This design was run with modified .lib files in place of the original ASAP7 PDK's. Gate delays, capacitances and power were changed (see the excerpt below), so these are not the results of the original ASAP7. The PDK's .lef, .gds and wire RC files are unchanged.

**src/rtl/alu_result_fifo.sv**
```systemverilog
// Captures ALU results plus op code, derives status flags at write, buffers them in a FWFT FIFO.
// Head visible 1 cycle after a push into empty; in_ready drops when full and the producer holds.
module alu_result_fifo #(
  parameter int WIDTH = 4,
  parameter int DEPTH = 4,
  parameter int AW    = 2
) (
  input  logic             clk,
  input  logic             rst,
  input  logic             in_valid,
  output logic             in_ready,
  input  logic [WIDTH-1:0] in_data,
  input  logic [2:0]       in_op,
  output logic             out_valid,
  input  logic             out_ready,
  output logic [WIDTH-1:0] out_data,
  output logic [2:0]       out_op,
  output logic             out_zero,
  output logic             out_neg,
  output logic             out_par,
  output logic             out_badop,
  output logic [AW:0]      count
);

  typedef struct packed {
    logic             badop;
    logic             par;
    logic             neg;
    logic             zero;
    logic [2:0]       op;
    logic [WIDTH-1:0] data;
  } entry_t;

  localparam logic [AW:0] FULL_CNT = (AW+1)'(DEPTH);

  entry_t        mem [DEPTH];
  entry_t        wr_ent;
  entry_t        head;
  logic [AW-1:0] rd_ptr;
  logic [AW-1:0] wr_ptr;
  logic          push;
  logic          pop;

  assign in_ready  = (count != FULL_CNT);
  assign out_valid = (count != '0);
  assign push      = in_valid & in_ready;
  assign pop       = out_valid & out_ready;

  // Flags are frozen at capture so the consumer never recomputes them.
  always_comb begin
    wr_ent       = '0;
    wr_ent.data  = in_data;
    wr_ent.op    = in_op;
    wr_ent.zero  = (in_data == '0);
    wr_ent.neg   = in_data[WIDTH-1];
    wr_ent.par   = ^in_data;
    wr_ent.badop = in_op[2] & (in_op[1] | in_op[0]);
  end

  always_ff @(posedge clk) begin
    if (push) mem[wr_ptr] <= wr_ent;
  end

  always_ff @(posedge clk or posedge rst) begin
    if (rst) begin
      rd_ptr <= '0;
      wr_ptr <= '0;
      count  <= '0;
    end else begin
      if (push) wr_ptr <= wr_ptr + 1'b1;
      if (pop)  rd_ptr <= rd_ptr + 1'b1;
      case ({push, pop})
        2'b10:   count <= count + 1'b1;
        2'b01:   count <= count - 1'b1;
        default: count <= count;
      endcase
    end
  end

  // Storage is uninitialised after reset, so the head is masked while empty.
  assign head      = out_valid ? mem[rd_ptr] : '0;
  assign out_data  = head.data;
  assign out_op    = head.op;
  assign out_zero  = head.zero;
  assign out_neg   = head.neg;
  assign out_par   = head.par;
  assign out_badop = head.badop;

endmodule

```
**config.mk**
```make
export PLATFORM = asap7
export DESIGN_NAME = alu_result_fifo
export DESIGN_NICKNAME = d
export VERILOG_FILES = /design/src/rtl/alu_result_fifo.sv
export SDC_FILE = /design/constraint.sdc
export NUM_CORES = 1
export LEC_CHECK = 0
export BC_NLDM_LIB_FILES = /design/modified/asap7sc7p5t_AO_RVT_FF_nldm_211120.lib /design/modified/asap7sc7p5t_INVBUF_RVT_FF_nldm_220122.lib /design/modified/asap7sc7p5t_OA_RVT_FF_nldm_211120.lib /design/modified/asap7sc7p5t_SIMPLE_RVT_FF_nldm_211120.lib /design/modified/asap7sc7p5t_SEQ_RVT_FF_nldm_220123.lib
export BUFFER_PORTS_ARGS = -buffer_cell BUFx2_ASAP7_75t_R
export CAP_MARGIN = 20
export CORE_MARGIN = 2.5
export CORE_UTILIZATION = 38
export CORNER = BC
export DETAILED_ROUTE_END_ITERATION = 12
export PLACE_DENSITY = 0.7
export SYNTH_ARGS = -nofsm -noshare
export SYNTH_HDL_FRONTEND = slang
export SYNTH_SLANG_ARGS = --single-unit
```
**constraint.sdc**
```tcl
# times in ps, capacitances in fF
create_clock -name clk -period 190 [get_ports clk]
set_clock_uncertainty 15 [all_clocks]
set_input_delay 9.5 -clock clk [delete_from_list [all_inputs] [get_ports clk]]
set_output_delay 9.5 -clock clk [all_outputs]
set_load 0.5 [all_outputs]
```
**asap7_excerpts/config.mk**
```make
# From asap7/config.mk (excerpt)
# A value set with ?= is a default, which the design's own settings replace.
export DONT_USE_CELLS          = *x1p*_ASAP7* *xp*_ASAP7*
export DONT_USE_CELLS          += SDF* ICG*
export PLACE_DENSITY ?= 0.60
export MIN_ROUTING_LAYER       ?= M2
export MIN_CLK_ROUTING_LAYER   ?= M4
export MAX_ROUTING_LAYER       ?= M7
```
**asap7_excerpts/tech.lef**
```lef
# From asap7/lef/asap7_tech_1x_201209.lef (excerpt)
LAYER M1
  TYPE ROUTING ;
  DIRECTION VERTICAL ;
  PITCH 0.036 ;
  WIDTH 0.018 ;
END M1
LAYER M2
  TYPE ROUTING ;
  DIRECTION HORIZONTAL ;
  WIDTH 0.018 ;
  PITCH 0.045 0.036 ;
END M2
LAYER M3
  TYPE ROUTING ;
  DIRECTION VERTICAL ;
  PITCH 0.036 ;
  WIDTH 0.018 ;
END M3
LAYER M4
  TYPE ROUTING ;
  DIRECTION HORIZONTAL ;
  PITCH 0.048 ;
  WIDTH 0.024 ;
END M4
LAYER M5
  TYPE ROUTING ;
  DIRECTION VERTICAL ;
  PITCH 0.048 ;
  WIDTH 0.024 ;
END M5
LAYER M6
  TYPE ROUTING ;
  DIRECTION HORIZONTAL ;
  PITCH 0.064 ;
  WIDTH 0.032 ;
END M6
LAYER M7
  TYPE ROUTING ;
  DIRECTION VERTICAL ;
  PITCH 0.064 ;
  WIDTH 0.032 ;
  TYPE ROUTING ;
  DIRECTION VERTICAL ;
END M7
# From asap7/lef/asap7sc7p5t_28_R_1x_220121a.lef (excerpt)
SITE asap7sc7p5t
  CLASS CORE ;
  SIZE 0.054 BY 0.270 ;
END asap7sc7p5t
```
**asap7_excerpts/setRC.tcl**
```tcl
# From asap7/setRC.tcl (excerpt)
# kohm/um and fF/um, for estimates until the routed wires are extracted.
set_layer_rc -layer M2 -resistance 4.62311E-02 -capacitance 1.84542E-01
set_layer_rc -layer M3 -resistance 3.63251E-02 -capacitance 1.53955E-01
set_layer_rc -layer M4 -resistance 2.03083E-02 -capacitance 1.89434E-01
set_layer_rc -layer M5 -resistance 1.93005E-02 -capacitance 1.71593E-01
set_layer_rc -layer M6 -resistance 1.18619E-02 -capacitance 1.76146E-01
set_layer_rc -layer M7 -resistance 1.25311E-02 -capacitance 1.47030E-01
set_wire_rc -signal -resistance 3.23151E-02 -capacitance 1.73323E-01
set_wire_rc -clock -resistance 5.13971E-02 -capacitance 1.44549E-01
```
**asap7_excerpts/modified/cells.lib**
```liberty
/* modified .lib (not the original values) */
/* An excerpt, not the whole library; the values are the modified ones that the flow read. It holds,
   for a selection of cell families, the type with the most instances after synthesis of run 1. It
   also covers part of the worst setup path after layout of run 1. Some of that path's arcs have
   their delay table, with only the index points near the path's slews and loads. The other tables
   are samples, cut to their first index points. Units and nominal conditions, the same in each
   file, are given once. Other cells, attributes and tables are omitted. */
/* /design/modified/asap7sc7p5t_AO_RVT_FF_nldm_211120.lib (modified) */
library (asap7sc7p5t_AO_RVT_FF_nldm_211120) {
  delay_model : table_lookup;
  capacitive_load_unit (1,ff);
  leakage_power_unit : "1pW";
  time_unit : "1ps";
  voltage_unit : "1V";
  nom_voltage : 0.77;
  lu_table_template (delay_template_7x7_x1) {
    variable_1 : input_net_transition;
    variable_2 : total_output_net_capacitance;
  }
  cell (AO21x1_ASAP7_75t_R) {
    area : 0.08748;
    leakage_power () {
      value : 75.4539;
    }
    pin (Y) {
      direction : output;
      function : "(A1 * A2) + (B)";
      timing () {
        related_pin : "A1";
        timing_sense : positive_unate;
        timing_type : combinational;
        cell_rise (delay_template_7x7_x1) {
          index_1 ("5, 10, 20");
          index_2 ("0.72, 1.44, 2.88");
          values ( \
            "9.8444, 11.6605, 14.9134", \
            "10.5454, 12.3644, 15.613", \
            "11.7059, 13.5582, 16.8414" \
          );
        }
      }
    }
    pin (A1) {
      direction : input;
      capacitance : 0.880411;
      rise_capacitance : 0.880411;
      fall_capacitance : 0.868468;
    }
    pin (A2) {
      direction : input;
      capacitance : 0.900526;
      rise_capacitance : 0.900526;
      fall_capacitance : 0.900281;
    }
    pin (B) {
      direction : input;
      capacitance : 0.900937;
      rise_capacitance : 0.890082;
      fall_capacitance : 0.900937;
    }
  }
}
/* /design/modified/asap7sc7p5t_INVBUF_RVT_FF_nldm_220122.lib (modified) */
library (asap7sc7p5t_INVBUF_RVT_FF_nldm_211120) {
  lu_table_template (delay_template_7x7_x1) {
    variable_1 : input_net_transition;
    variable_2 : total_output_net_capacitance;
  }
  cell (BUFx2_ASAP7_75t_R) {
    area : 0.0729;
    leakage_power () {
      value : 62.6246;
    }
    pin (Y) {
      direction : output;
      function : "A";
      timing () {
        related_pin : "A";
        timing_sense : positive_unate;
        timing_type : combinational;
        cell_fall (delay_template_7x7_x1) {
          index_1 ("5, 10, 20");
          index_2 ("1.44, 2.88");
          values ( \
            "14.4667, 16.8539", \
            "16.2356, 18.6247", \
            "19.6113, 22.0098" \
          );
        }
      }
    }
    pin (A) {
      direction : input;
      capacitance : 0.83094;
      rise_capacitance : 0.83094;
      fall_capacitance : 0.830457;
    }
  }
  cell (INVx1_ASAP7_75t_R) {
    area : 0.04374;
    leakage_power () {
      value : 30.3331;
    }
    pin (Y) {
      direction : output;
      function : "!A";
      timing () {
        related_pin : "A";
        timing_sense : negative_unate;
        timing_type : combinational;
        cell_rise (delay_template_7x7_x1) {
          index_1 ("5, 10, 20");
          index_2 ("0.72, 1.44");
          values ( \
            "5.09658, 7.03448", \
            "6.54694, 8.68469", \
            "8.59948, 11.4391" \
          );
        }
      }
    }
    pin (A) {
      direction : input;
      capacitance : 0.717902;
      rise_capacitance : 0.717862;
      fall_capacitance : 0.717902;
    }
  }
}
/* /design/modified/asap7sc7p5t_OA_RVT_FF_nldm_211120.lib (modified) */
library (asap7sc7p5t_OA_RVT_FF_nldm_211120) {
  lu_table_template (delay_template_7x7_x1) {
    variable_1 : input_net_transition;
    variable_2 : total_output_net_capacitance;
  }
  cell (OA211x2_ASAP7_75t_R) {
    area : 0.11664;
    leakage_power () {
      value : 103.278;
    }
    pin (Y) {
      direction : output;
      function : "(A1 * B * C) + (A2 * B * C)";
    }
    pin (A1) {
      direction : input;
      capacitance : 0.735986;
      rise_capacitance : 0.729829;
      fall_capacitance : 0.735986;
    }
    pin (A2) {
      direction : input;
      capacitance : 0.77577;
      rise_capacitance : 0.775291;
      fall_capacitance : 0.77577;
    }
    pin (B) {
      direction : input;
      capacitance : 0.594343;
      rise_capacitance : 0.594343;
      fall_capacitance : 0.585196;
    }
    pin (C) {
      direction : input;
      capacitance : 0.608275;
      rise_capacitance : 0.608275;
      fall_capacitance : 0.597233;
    }
  }
  cell (OA21x2_ASAP7_75t_R) {
    area : 0.10206;
    pin (Y) {
      direction : output;
      function : "(A1 * B) + (A2 * B)";
      timing () {
        related_pin : "A2";
        timing_sense : positive_unate;
        timing_type : combinational;
        cell_fall (delay_template_7x7_x1) {
          index_1 ("5, 10, 20, 40");
          index_2 ("1.44, 2.88");
          values ( \
            "23.4782, 26.9324", \
            "25.4202, 28.8034", \
            "29.59, 32.9897", \
            "36.1098, 39.6511" \
          );
        }
      }
    }
    pin (A1) {
      direction : input;
      capacitance : 0.840966;
      rise_capacitance : 0.829763;
      fall_capacitance : 0.840966;
    }
    pin (A2) {
      direction : input;
      capacitance : 0.881946;
      rise_capacitance : 0.881946;
      fall_capacitance : 0.881853;
    }
    pin (B) {
      direction : input;
      capacitance : 0.865397;
      rise_capacitance : 0.865397;
      fall_capacitance : 0.855783;
    }
  }
}
/* /design/modified/asap7sc7p5t_SIMPLE_RVT_FF_nldm_211120.lib (modified) */
library (asap7sc7p5t_SIMPLE_RVT_FF_nldm_250407) {
  lu_table_template (delay_template_7x7) {
    variable_1 : input_net_transition;
    variable_2 : total_output_net_capacitance;
  }
  power_lut_template (power_template_7x7) {
    variable_1 : input_transition_time;
    variable_2 : total_output_net_capacitance;
  }
  cell (AND3x1_ASAP7_75t_R) {
    area : 0.08748;
    cell_leakage_power : 61.903;
    leakage_power () {
      value : 61.903;
    }
    pin (Y) {
      direction : output;
      function : "(A * B * C)";
      timing () {
        related_pin : "A";
        timing_sense : positive_unate;
        timing_type : combinational;
        cell_rise (delay_template_7x7) {
          index_1 ("5, 10, 20");
          index_2 ("0.72, 1.44");
          values ( \
            "18.1189, 21.0637", \
            "19.5634, 22.4917", \
            "22.4267, 25.3704" \
          );
        }
      }
      internal_power () {
        related_pin : "C";
        rise_power (power_template_7x7) {
          index_1 ("5, 10");
          index_2 ("0.72, 1.44");
          values ( \
            "0.304185, 0.312446", \
            "0.295215, 0.303387" \
          );
        }
      }
    }
    pin (A) {
      direction : input;
      capacitance : 0.705588;
      rise_capacitance : 0.704616;
      fall_capacitance : 0.705588;
    }
    pin (B) {
      direction : input;
      capacitance : 0.661443;
      rise_capacitance : 0.661443;
      fall_capacitance : 0.649378;
    }
    pin (C) {
      direction : input;
      capacitance : 0.69705;
      rise_capacitance : 0.69705;
      fall_capacitance : 0.684156;
    }
  }
  cell (NAND2x1_ASAP7_75t_R) {
    area : 0.08748;
    cell_leakage_power : 78.8646;
    leakage_power () {
      value : 78.8646;
    }
    pin (Y) {
      direction : output;
      function : "(!A) + (!B)";
      timing () {
        related_pin : "B";
        timing_sense : negative_unate;
        timing_type : combinational;
        cell_fall (delay_template_7x7) {
          index_1 ("20, 40, 80, 160");
          index_2 ("0.72, 1.44");
          values ( \
            "8.88123, 11.7512", \
            "10.6363, 14.4879", \
            "12.381, 17.3569", \
            "13.315, 20.0156" \
          );
        }
      }
      internal_power () {
        related_pin : "B";
        rise_power (power_template_7x7) {
          index_1 ("5, 10, 20");
          index_2 ("0.72, 1.44, 2.88");
          values ( \
            "0.207194, 0.22653, 0.244222", \
            "0.188973, 0.205749, 0.225262", \
            "0.182531, 0.192567, 0.206031" \
          );
        }
      }
    }
    pin (A) {
      direction : input;
      capacitance : 1.2732;
      rise_capacitance : 1.2732;
      fall_capacitance : 1.23347;
    }
    pin (B) {
      direction : input;
      capacitance : 1.27505;
      rise_capacitance : 1.27315;
      fall_capacitance : 1.27505;
    }
  }
  cell (NOR2x1_ASAP7_75t_R) {
    area : 0.08748;
    cell_leakage_power : 32.5698;
    leakage_power () {
      value : 32.5698;
    }
    pin (Y) {
      direction : output;
      function : "(!A * !B)";
      timing () {
        related_pin : "A";
        timing_sense : negative_unate;
        timing_type : combinational;
        cell_rise (delay_template_7x7) {
          index_1 ("5, 10, 20");
          index_2 ("0.72, 1.44, 2.88");
          values ( \
            "7.20765, 9.21438, 13.1393", \
            "8.5023, 10.5731, 14.5176", \
            "10.1702, 12.6392, 17.0222" \
          );
        }
      }
    }
    pin (A) {
      direction : input;
      capacitance : 1.31822;
      rise_capacitance : 1.27383;
      fall_capacitance : 1.31822;
    }
    pin (B) {
      direction : input;
      capacitance : 1.33607;
      rise_capacitance : 1.33607;
      fall_capacitance : 1.3337;
    }
  }
  cell (OR3x1_ASAP7_75t_R) {
    area : 0.08748;
    cell_leakage_power : 90.2803;
    leakage_power () {
      value : 90.2803;
    }
    pin (Y) {
      direction : output;
      function : "(A) + (B) + (C)";
      timing () {
        related_pin : "A";
        timing_sense : positive_unate;
        timing_type : combinational;
        cell_rise (delay_template_7x7) {
          index_1 ("5, 10, 20");
          index_2 ("0.72, 1.44, 2.88");
          values ( \
            "10.5847, 12.7901, 16.9237", \
            "12.0757, 14.2839, 18.4256", \
            "14.1124, 16.3524, 20.5508" \
          );
        }
      }
    }
    pin (A) {
      direction : input;
      capacitance : 0.960932;
      rise_capacitance : 0.960932;
      fall_capacitance : 0.959126;
    }
    pin (B) {
      direction : input;
      capacitance : 0.901385;
      rise_capacitance : 0.884146;
      fall_capacitance : 0.901385;
    }
    pin (C) {
      direction : input;
      capacitance : 0.950014;
      rise_capacitance : 0.93075;
      fall_capacitance : 0.950014;
    }
  }
  cell (TIEHIx1_ASAP7_75t_R) {
    area : 0.04374;
    cell_leakage_power : 0.856198;
    leakage_power () {
      value : 0.856198;
    }
    pin (H) {
      direction : output;
      function : "1";
    }
  }
  cell (XNOR2x2_ASAP7_75t_R) {
    area : 0.16038;
    cell_leakage_power : 117.317;
    leakage_power () {
      value : 117.317;
    }
    pin (Y) {
      direction : output;
      function : "(A * B) + (!A * !B)";
      timing () {
        related_pin : "A";
        timing_sense : non_unate;
        timing_type : combinational;
        cell_rise (delay_template_7x7) {
          index_1 ("5, 10");
          index_2 ("1.44, 2.88, 5.76");
          values ( \
            "26.7485, 29.6735, 34.9248", \
            "28.239, 31.1709, 36.417" \
          );
        }
      }
    }
    pin (A) {
      direction : input;
      capacitance : 1.28787;
      rise_capacitance : 1.28024;
      fall_capacitance : 1.28787;
    }
    pin (B) {
      direction : input;
      capacitance : 1.20706;
      rise_capacitance : 1.20706;
      fall_capacitance : 1.09268;
    }
  }
}
/* /design/modified/asap7sc7p5t_SEQ_RVT_FF_nldm_220123.lib (modified) */
library (asap7sc7p5t_SEQ_RVT_FF_nldm_220123) {
  lu_table_template (delay_template_7x7) {
    variable_1 : input_net_transition;
    variable_2 : total_output_net_capacitance;
  }
  power_lut_template (passive_power_template_7x1) {
    variable_1 : input_transition_time;
  }
  cell (DFFASRHQNx1_ASAP7_75t_R) {
    area : 0.37908;
    pin (QN) {
      direction : output;
      function : "IQN";
      timing () {
        related_pin : "CLK";
        timing_sense : non_unate;
        timing_type : rising_edge;
        cell_rise (delay_template_7x7) {
          index_1 ("20, 40, 80");
          index_2 ("1.44, 2.88, 5.76");
          values ( \
            "41.1325, 46.4978, 55.4025", \
            "44.745, 50.1118, 59.0159", \
            "49.4831, 54.8466, 63.7452" \
          );
        }
      }
    }
    pin (CLK) {
      direction : input;
      capacitance : 0.644035;
      rise_capacitance : 0.644035;
      fall_capacitance : 0.643786;
    }
    pin (D) {
      direction : input;
      capacitance : 0.797989;
      rise_capacitance : 0.797989;
      fall_capacitance : 0.794254;
    }
    pin (RESETN) {
      direction : input;
      capacitance : 1.02772;
      rise_capacitance : 1.02772;
      fall_capacitance : 1.02439;
    }
    pin (SETN) {
      direction : input;
      capacitance : 1.49051;
      rise_capacitance : 1.4875;
      fall_capacitance : 1.49051;
    }
    ff (IQN,IQNN) {
      clear : "!SETN";
      clocked_on : "CLK";
      next_state : "!D";
      preset : "!RESETN";
    }
  }
  cell (DFFHQNx1_ASAP7_75t_R) {
    area : 0.2916;
    leakage_power () {
      value : 141.656;
    }
    pin (QN) {
      direction : output;
      function : "IQN";
    }
    pin (CLK) {
      direction : input;
      capacitance : 0.668173;
      rise_capacitance : 0.662335;
      fall_capacitance : 0.668173;
      internal_power () {
        when : "(!D * !QN)";
        fall_power (passive_power_template_7x1) {
          index_1 ("5, 10, 20");
          values ( \
            "0.532855, 0.528554, 0.524725" \
          );
        }
      }
    }
    pin (D) {
      direction : input;
      capacitance : 0.795328;
      rise_capacitance : 0.795328;
      fall_capacitance : 0.792648;
    }
    ff (IQN,IQNN) {
      clocked_on : "CLK";
      next_state : "!D";
    }
  }
}
```
# results with the modified .lib
# After elaboration in Yosys (flattened, before gate mapping)

Memory sizes are Yosys's and may differ from the RTL's.
Index checks and enable logic that the tools add are counted.

Bits in latches: 0
Register bits: 7
Bits in read-only memories: 0
Memories kept: 1
Input port bits: 11
Bits in writable memories: 44
Output and inout bits: 16

Memory list:

| name | depth | bits a word | read ports | clocked after Yosys merged registers in | write ports | RTL line | text |
|---|---|---|---|---|---|---|---|
| mem  | 4     | 11          | 1          | 0                                       | 1           | 36       | `entry_t mem [DEPTH];` |

$add $sub $neg: 4
Reductions and logical operators: 4
Shift-type cells: 0
Multipliers: 0
Bitwise gates (word level): 4
Order comparisons: 0
Mux-type cells: 4
Eq/ne operators: 3
Divide/modulo/power cells: 0

Operator list:

| kind                                                                  | number |
|---|---|
| 11-bit two-way mux                                                    | 1 |
| 3-bit case mux with 2 select lines                                    | 1 |
| 2-bit by 1-bit adder with 2-bit output, second input constant         | 2 |
| 4-bit zero test                                                       | 1 |
| 4-bit XOR reduction                                                   | 1 |
| 3-bit by 1-bit adder with 3-bit output, second input constant         | 1 |
| 1-bit AND                                                             | 3 |
| 3-bit != test, second input constant                                  | 1 |
| 3-bit nonzero test                                                    | 1 |
| 3-bit by 1-bit subtractor with 3-bit output, second input constant    | 1 |
| 2-bit by 1-bit equality test with 1-bit output, second input constant | 1 |
| 2-bit equality test, second input constant                            | 1 |
| 1-bit two-way mux                                                     | 2 |
| 2-bit nonzero test                                                    | 1 |
| 1-bit OR                                                              | 1 |

# Depth between registers and ports, before layout

Gate-level depths: netlist of run 1.

Depth in word-level cells: 4
Gate-level depth with buffers: 6
Depth with buffers taken out: 4

# Worst setup path after synthesis of run 1

No wires, ideal clock.

Path type: flip-flop to flip-flop
Start point: register count[1]
End point: memory mem[1][0] (netlist bit)
Setup time: 13.8 ps
Clock period less this slack: 208.4 ps
Cell stages (with the launch flop): 7
Data arrival time: 179.6 ps
Path buffers: 2
Setup slack: -18.4 ps
Cells stage by stage: DFFASRHQNx1 -> INVx6 -> OA31x2 -> BUFx6f -> BUFx12f -> AND3x1 -> AO21x2

Word-level cells in the longest chain between the ends: 4

Ends and longest elaborated chain:

| element                                 | RTL line | text |
|---|---|---|
| from (decl)                             | 22       | `output logic [AW:0] count` |
| from (signal assigned)                  | 73       | `2'b10: count <= count + 1'b1;` |
| from (signal assigned)                  | 74       | `2'b01: count <= count - 1'b1;` |
| from (signal assigned)                  | 75       | `default: count <= count;` |
| 3-bit != test                           | 44       | `assign in_ready = (count != FULL_CNT);` |
| 1-bit AND                               | 46       | `assign push = in_valid & in_ready;` |
| 1-bit two-way mux                       | 61       | `if (push) mem[wr_ptr] <= wr_ent;` |
| 1-bit two-way mux (not written as such) | 61       |  |
| to (decl)                               | 36       |  |

Every way passes these cells.

# Final worst setup path of run 1

Start point: register rd_ptr[0]
End point: output port out_data[2]

Word-level cells in the longest chain between the ends: 2

Ends and longest elaborated chain:

| element                | RTL line | text |
|---|---|---|
| from (decl)            | 39       | `logic [AW-1:0] rd_ptr;` |
| from (signal assigned) | 71       | `if (pop) rd_ptr <= rd_ptr + 1'b1;` |
| memory 4 x 11 bit      | -        |  |
| 11-bit two-way mux     | 81       | `assign head = out_valid ? mem[rd_ptr] : '0;` |
| to (decl)              | 16       | `output logic [WIDTH-1:0] out_data,` |

Every way passes these cells.

# Use of the excerpt's cells after synthesis of run 1

Instances and area:

| cell type        | number | area of all instances (um^2) |
|---|---|---|
| DFFHQNx1         | 40     | 11.664 |
| INVx1            | 33     | 1.443 |
| AND3x1           | 32     | 2.799 |
| NAND2x1          | 28     | 2.449 |
| OA211x2          | 21     | 2.449 |
| OA21x2           | 19     | 1.939 |
| AO21x1           | 15     | 1.312 |
| BUFx2            | 11     | 0.802 |
| DFFASRHQNx1      | 7      | 2.654 |
| XNOR2x2          | 5      | 0.802 |
| NOR2x1           | 3      | 0.262 |
| OR3x1            | 2      | 0.175 |
| TIEHIx1          | 1      | 0.044 |
| other types (18) | 50     | 5.890 |
| all cells        | 267    | 34.686 |

# Slew, load and delay along the final worst setup path of run 1

Extracted parasitics: loads include the wires, and delays are computed at the effective capacitance, not at the whole load.

Path type: flip-flop to output port
Launch clock arrival: 53.5 ps

Arcs:

| cell type   | timing arc | edge in and out | input wire delay (ps) | input transition (ps) | fanout | output load (fF) | arc delay (ps) | output arrival (ps) |
|---|---|---|---|---|---|---|---|---|
| DFFASRHQNx1 | CLK to QN  | rise to rise    | 0.0                   | 47.4                  | 3      | 5.74             | 59.5           | 113.0 |
| BUFx6f      | A to Y     | rise to rise    | 0.5                   | 41.0                  | 17     | 19.86            | 24.9           | 138.4 |
| NAND2x1     | B to Y     | rise to fall    | 10.1                  | 41.9                  | 1      | 0.64             | 10.3           | 158.8 |
| OA211x2     | B to Y     | fall to fall    | 0.0                   | 14.0                  | 1      | 1.03             | 38.3           | 197.1 |
| OA21x2      | A2 to Y    | fall to fall    | 0.1                   | 14.0                  | 1      | 1.04             | 26.1           | 223.3 |
| BUFx2       | A to Y     | fall to fall    | 0.1                   | 9.8                   | 1      | 0.78             | 15.0           | 238.5 |

Data arrival time: 238.6 ps
Data required time: 165.5 ps
Setup slack: -73.1 ps

# results with the modified .lib
==> summary.md, run 1 <==
| Metric | Value |
|---|---|
| Vias per cell | 6.313 |
| Post-synth top cells | 40 x DFFHQNx1, 33 x INVx1, 32 x AND3x1 |
| Worst-path clk slew | 47 ps |
| DRT Wirelength | 817 um |
| Post-route cell area | 45.82 um2 |
| Hold_ws | 7.020 ps |
| CP Class | flip-flop to primary output |
| Synth area leader | DFFHQNx1 |
| Pleak | 25.17 nW |
| Final Setup Violations | 51 |
| Worst hold path class | input port to async pin |
| CP max stage delay | 60 ps |
| Clock latency on the worst-skew pair | 54 ps |
| Slew headroom | 81.03% |
| Period utilization | 138.5% |
| RSZ-0062 raised after global routing | true |
| Vias | 2746 |
| Clk sinks | 47 |
| Die extent in x | approximately 15 um |
| Fmax | 3801 MHz |
| Vias in the first global route | around 2500 |
| Top delay family on crit path | compound AO/OA/AOI/OAI gates |
| Drc violations | 0 |
| Ys flop type | DFFHQNx1 |
| Sequential area share after synthesis | 41.28% |
| CTS buffer count | 5 |
| NumNets Final | between 300 and 400 |
| Status | finished, violations left |
| Clock tree root driver cell | BUFx2 |
| Hold Violations, Final | 0 |
| Yosys top cell area share | about a third |
| Fill count | 439 |
| Drt pass-1 iters | 3 |
| First-pass GRT wire length | 1249 um |
| Async SR Flop Fraction | around 15% |
| Layout Area Growth over Synthesis | 32.11% |
| Crit end category | primary output |
| DR WL/cell | 1.878 um |
| H-tree depth | 2 |
| Cell variety after synth | 31 |
| Final antenna-violating net count | 0 |
| Yosys warnings | 1 |
| Pin count of the biggest net entering global routing | 18 |
| Crit-path slowest cell | DFFASRHQNx1 |
| Ranking of synthesized cells by area | DFFHQNx1 34%, AND3x1 8.1%, DFFASRHQNx1 7.7% |
| Die area | 211.8 um2 |
| Clock buffer depth | 2 |
| Max-cap check violation count | 0 |
| Worst slew pin tran | 60.70 ps |
| Failing checks | setup timing |
| Initial Utilization | 39.76% |
| Tot GR Track Use | 4.536% |
| Maximum vdd ir drop | between 10000 and 15000 uV |
| Most frequent cell after synthesis | DFFHQNx1 |
| Slew Viols, Final | 0 |
| Syn Area/Cell | roughly 0.13 um2 |
| Layout cell share with drive strength beyond 1 | roughly half |
| Die Y | 14.55 um |
| CP Buf/Inv Count | 2 |
| #FFs+latches synth | 47 |
| PnR Total Power | 2.251 mW |
| DP Area | 39.35 um2 |
| Post-route setup slack | -73.07 ps |
| Port bufs | 26 |
| Ant. Diodes | 0 |
| Worst Setup Start Kind | flip-flop |
| CP max FO | 17 |
| FP Rows | 34 |
| # IOs | 27 |
| Mapped Area | 34.69 um2 |
| Fin crit period | between 200 and 300 ps |
| DRT iter0 DRCs | 86 |
| Arrival @ worst endpoint | 239 ps |
| Pwr Density | roughly 49000 nW/um2 |
| Crit-path cells | BUFx6f > NAND2x1 > OA211x2 > OA21x2 > BUFx2 |
| Post-DP HPWL | 505.9 um |
| Placer Congestion | about 0.53 |
| Core area | between 80 and 90 um2 |
| Worst EP required | between 150 and 200 ps |
| Global route overflow | 0 |
| Synth Instances | 267 |
| TritonCTS clock tree | done |
metrics by stage:
step / setup TNS (ps) / util (%) / worst slack [ps] / std cells
floorplan: -284.3 / - / -15.05 / 273
global placement: -513.4 / 45.10 / -17.23 / 371
detailed placement: -553.4 / 45.10 / -18.76 / 371
CTS: -1955 / 51.85 / -70.41 / 432
global route: -1846 / 52.52 / -78.89 / 435
finish: -1663 / 52.52 / -73.07 / 435
sequential cells by signal, summed over array words and instances (netlist names):
signal,count
count,3
mem,40
rd_ptr,2
wr_ptr,2
worst paths after layout:
| check | startpoint | to | slack [ps] | cells after the start |
|---|---|---|---|---|
| setup / recovery | rd_ptr[0] | out_data[2] | -73 | 5 |
| hold / removal | rst | rd_ptr[1] | 7 | 7 |
| setup reg to reg | count[1] | wr_ptr[0] | -29 | 6 |
| hold reg to reg | mem[3][9] | mem[3][9] | 20 | 1 |
| max in group asynchronous | rst | wr_ptr[0] | 133 | 7 |
| min in group clk | in_valid | count[1] | 8 | 6 |
cells in the final DEF (no fill, tap or decap), drive strengths merged, types with 5 or more instances in the layout:
cell type,count
NAND2,33
XNOR2,5
AO21,25
TIEHI,7
DFFHQN,40
BUF,106
OA21,19
AND3,32
DFFASRHQN,7
OA211,21
INV,38
AOI21,14
timing repair:
action	4_1_cts	5_1_grt
endpoints found under the hold margin	48	0
pin swaps	4	11
setup buffers	17	5
endpoints found under the setup margin	58	59
gates cloned	5	0
gates resized for setup	27	8
hold buffers	32	0
tightest hold or removal path: cells and delay by family:
kind | cells | cell delay, ps
buffers and inverters | 7 | 94
layer usage:
layer | GRT usage (%) | wire (um) | vias up
M7 | 0 | 0 | -
M3 | 9.467 | 415 | 136
M2 | 9.929 | 309 | 1504
M1 | - | - | 1087
M4 | 1.173 | 73 | 19
M6 | 0 | 0 | 0
M5 | 1.232 | 19 | 0
kinds of logic (layout without fill, tap and decap cells):
logic type | count (synthesis) | in the layout | synth area share (%)
AO/OA/AOI/OAI | 82 | 82 | 25.73
XOR/XNOR | 6 | 6 | 2.774
buffers and inverters | 53 | 145 | 9.542
flip-flops | 47 | 47 | 41.28
other | 1 | 7 | 0.1261
AND/OR/NAND/NOR | 78 | 80 | 20.55
where the power goes:
group	internal, mW	switching, mW	total, mW	leakage, nW
logic	0.662	0.703	1.36	18.3
registers	0.512	0.156	0.668	6.45
clock network	0.0435	0.175	0.218	0.416
area by class of cell:
class,count,area (um2),share of cell area (%)
clock buffer,5,0.3645,0.7954
clock inverter,3,0.5540,1.209
inverter,36,1.691,3.691
multi-input combinational,168,17.32,37.80
sequential,47,14.32,31.24
tap,68,1.983,4.327
tie,7,0.3062,0.6682
timing repair buffer,101,9.287,20.27
Note: power is estimated with default switching activity, not from simulation.
==> inputs of run 2 (changes only) <==
PLACE_DENSITY = 0.57   (was 0.7)
# results with the modified .lib
==> run 2 against run 1 <==
  * Setup slack gained 7.3 ps
  * The flow still finishes with violations (setup timing)
  * Sequential share of layout area about the same
  * Cell count shrank 0.69%
  * Combinational power hardly changed
  * Fmax is 2.9% higher
  * Register-to-register slack improved by 3 ps
  * Routed wire length rose by 5.1%
  * Via count fell by 0.29%
  * Utilization decreased by 0.067 points
  * Sequential power is essentially flat
  * Die area unchanged
  * Largest cell class unchanged
  * Critical path type unchanged
==> summary.md, run 2 (synthesis gave the netlist of run 1 again) <==
| Metric | Value |
|---|---|
| Status | finished, violations left |
| Crit end category | primary output |
| Max reg flops | 40 |
| Pleak | between 20 and 30 nW |
| Vias | 2738 |
| Fill count | about 500 |
| Crit-path slowest cell | DFFASRHQNx1 |
| Pin count of the biggest net entering global routing | 18 |
| Clk sinks | 47 |
| Final antenna-violating net count | 0 |
| Most used routing layer | M2 |
| Slew headroom | 81.99% |
| Hold_ws | 1.808 ps |
| Clock buffer depth | 2 |
| Core Util, Final | 52.46% |
| Largest reg by FF count | mem |
| Final Setup Violations | 50 |
| CP max FO | 7 |
| Worst EP required | 166 ps |
| Drc violations | 0 |
| Fin crit period | 255.7 ps |
| Slew Viols, Final | 0 |
| Fmax | 3910 MHz |
| Worst-path clk slew | 45 ps |
| Failing checks | setup timing |
| Largest regs | mem x40, count x3 |
| Fin cells | between 400 and 500 |
| Vias in the first global route | 2517 |
| Ant. Diodes | 0 |
| Top delay family on crit path | compound AO/OA/AOI/OAI gates |
| Pre-CTS WS | -15.84 ps |
| TritonCTS clock tree | done |
| Port bufs | 26 |
| Total negative setup slack | -1504 ps |
| Layout cell share with drive strength beyond 1 | approximately 50% |
| CP max stage delay | 47 ps |
| DRT Wirelength | 859 um |
| Post-DP HPWL | 524.4 um |
| Arrival @ worst endpoint | approximately 230 ps |
| Tot GR Track Use | under 10% |
| Commonest non-fill, non-tap cell in the layout | BUFx2 |
| Period utilization | 134.6% |
| Crit-path cells | BUFx6f > BUFx6f > NAND2x1 > OA211x2 > OA21x2 > BUFx2 |
| FP Rows | 34 |
| Layout Area Growth over Synthesis | 31.95% |
| Vias per cell | 6.338 |
| Most numerous cell on the critical path | BUFx6f |
| Core area | around 87 um2 |
| Die extent in x | 14.55 um |
| Worst hold path class | input port to flip-flop |
| Global route overflow | 0 |
| Hold Violations, Final | 0 |
| Most frequent cells in the layout | 58 x BUFx2, 40 x DFFHQNx1, 32 x AND3x1, 32 x INVx1, 28 x NAND2x1 |
| Drt pass-1 iters | 4 |
| Clock latency on the worst-skew pair | 52 ps |
| GR Layer Usage M2 | 10.43% |
| NumNets Final | 374 |
| Clock tree root driver cell | BUFx2 |
| CP Buf/Inv Count | 3 |
| Grt M3 use | 9.594% |
| Cells after DPL | 373 |
| PnR Total Power | 2.241 mW |
| # IOs | 27 |
| DP Area | 39.53 um2 |
| FF-to-FF setup slack | -26 ps |
| Max-cap check violation count | 0 |
| First-pass GRT wire length | 1280 um |
| Post-route setup slack | -65.74 ps |
| DR WL/cell | 1.988 um |
| Placer Congestion | 0.5194 |
| H-tree depth | 2 |
| Maximum vdd ir drop | between 10000 and 15000 uV |
| CTS buffer count | 5 |
| Die Y | approximately 15 um |
| Worst slew pin tran | 57.64 ps |
| CP Class | flip-flop to primary output |
| Die area | around 210 um2 |
| Initial Utilization | 39.76% |
| Post-route cell area | 45.77 um2 |
| Worst Setup Start Kind | flip-flop |
| RSZ-0062 raised after global routing | true |
| DRT iter0 DRCs | about 60 |
| Pwr Density | 48970 nW/um2 |
| M4 usage | 1.434% |
==> run 2: path summary, 6_finish.rpt <==
check / start / to / cells past startpoint
setup / recovery: rd_ptr[0] / out_data[3] / 6
hold / removal: in_op[0] / mem[2][4] / 5
setup reg to reg: count[1] / count[0] / 6
hold reg to reg: mem[3][10] / mem[3][10] / 1
max in group asynchronous: rst / wr_ptr[1] / 7
min in group asynchronous: rst / rd_ptr[0] / 7
==> run 2: timing repair <==
action / CTS / global route
gates resized for setup: 26 / 13
hold buffers: 30 / 0
setup endpoints to repair: 50 / 56
endpoints found under the hold margin: 48 / 0
setup buffers: 8 / 5
gates cloned: 7 / 3
pin swaps: 13 / 6
==> run 2: worst min-delay path, stage by stage <==
cell	delay (ps)
BUFx2	11
BUFx2	17
BUFx2	20
AND3x1	14
AO21x1	10
==> run 2: where the power goes <==
| group | internal [mW] | leakage (nW) | switching [mW] | total (mW) |
|---|---|---|---|---|
| logic | 0.652 | 18.2 | 0.716 | 1.37 |
| registers | 0.512 | 6.45 | 0.153 | 0.665 |
| clock network | 0.0415 | 0.355 | 0.166 | 0.208 |
| total | 1.21 | 25.0 | 1.04 | 2.24 |
==> run 2: final cells by class <==
cell class,instances,area [um2],share of cell area (%)
multi-input cells,169,17.55,38.36
flip-flops and latches,47,14.32,31.28
repair buffers,97,9.025,19.72
well taps,68,1.983,4.333
inverters,36,1.720,3.759
clock inverters,3,0.4957,1.083
clock buffers,5,0.3645,0.7964
tie cells,7,0.3062,0.6690
==> run 2: layer usage <==
metal / wire, um / vias up
M1: - / 1084
M2: 347 / 1514
M3: 419 / 111
M4: 61 / 29
M5: 30 / 0
M6: 0 / 0
M7: 0 / -
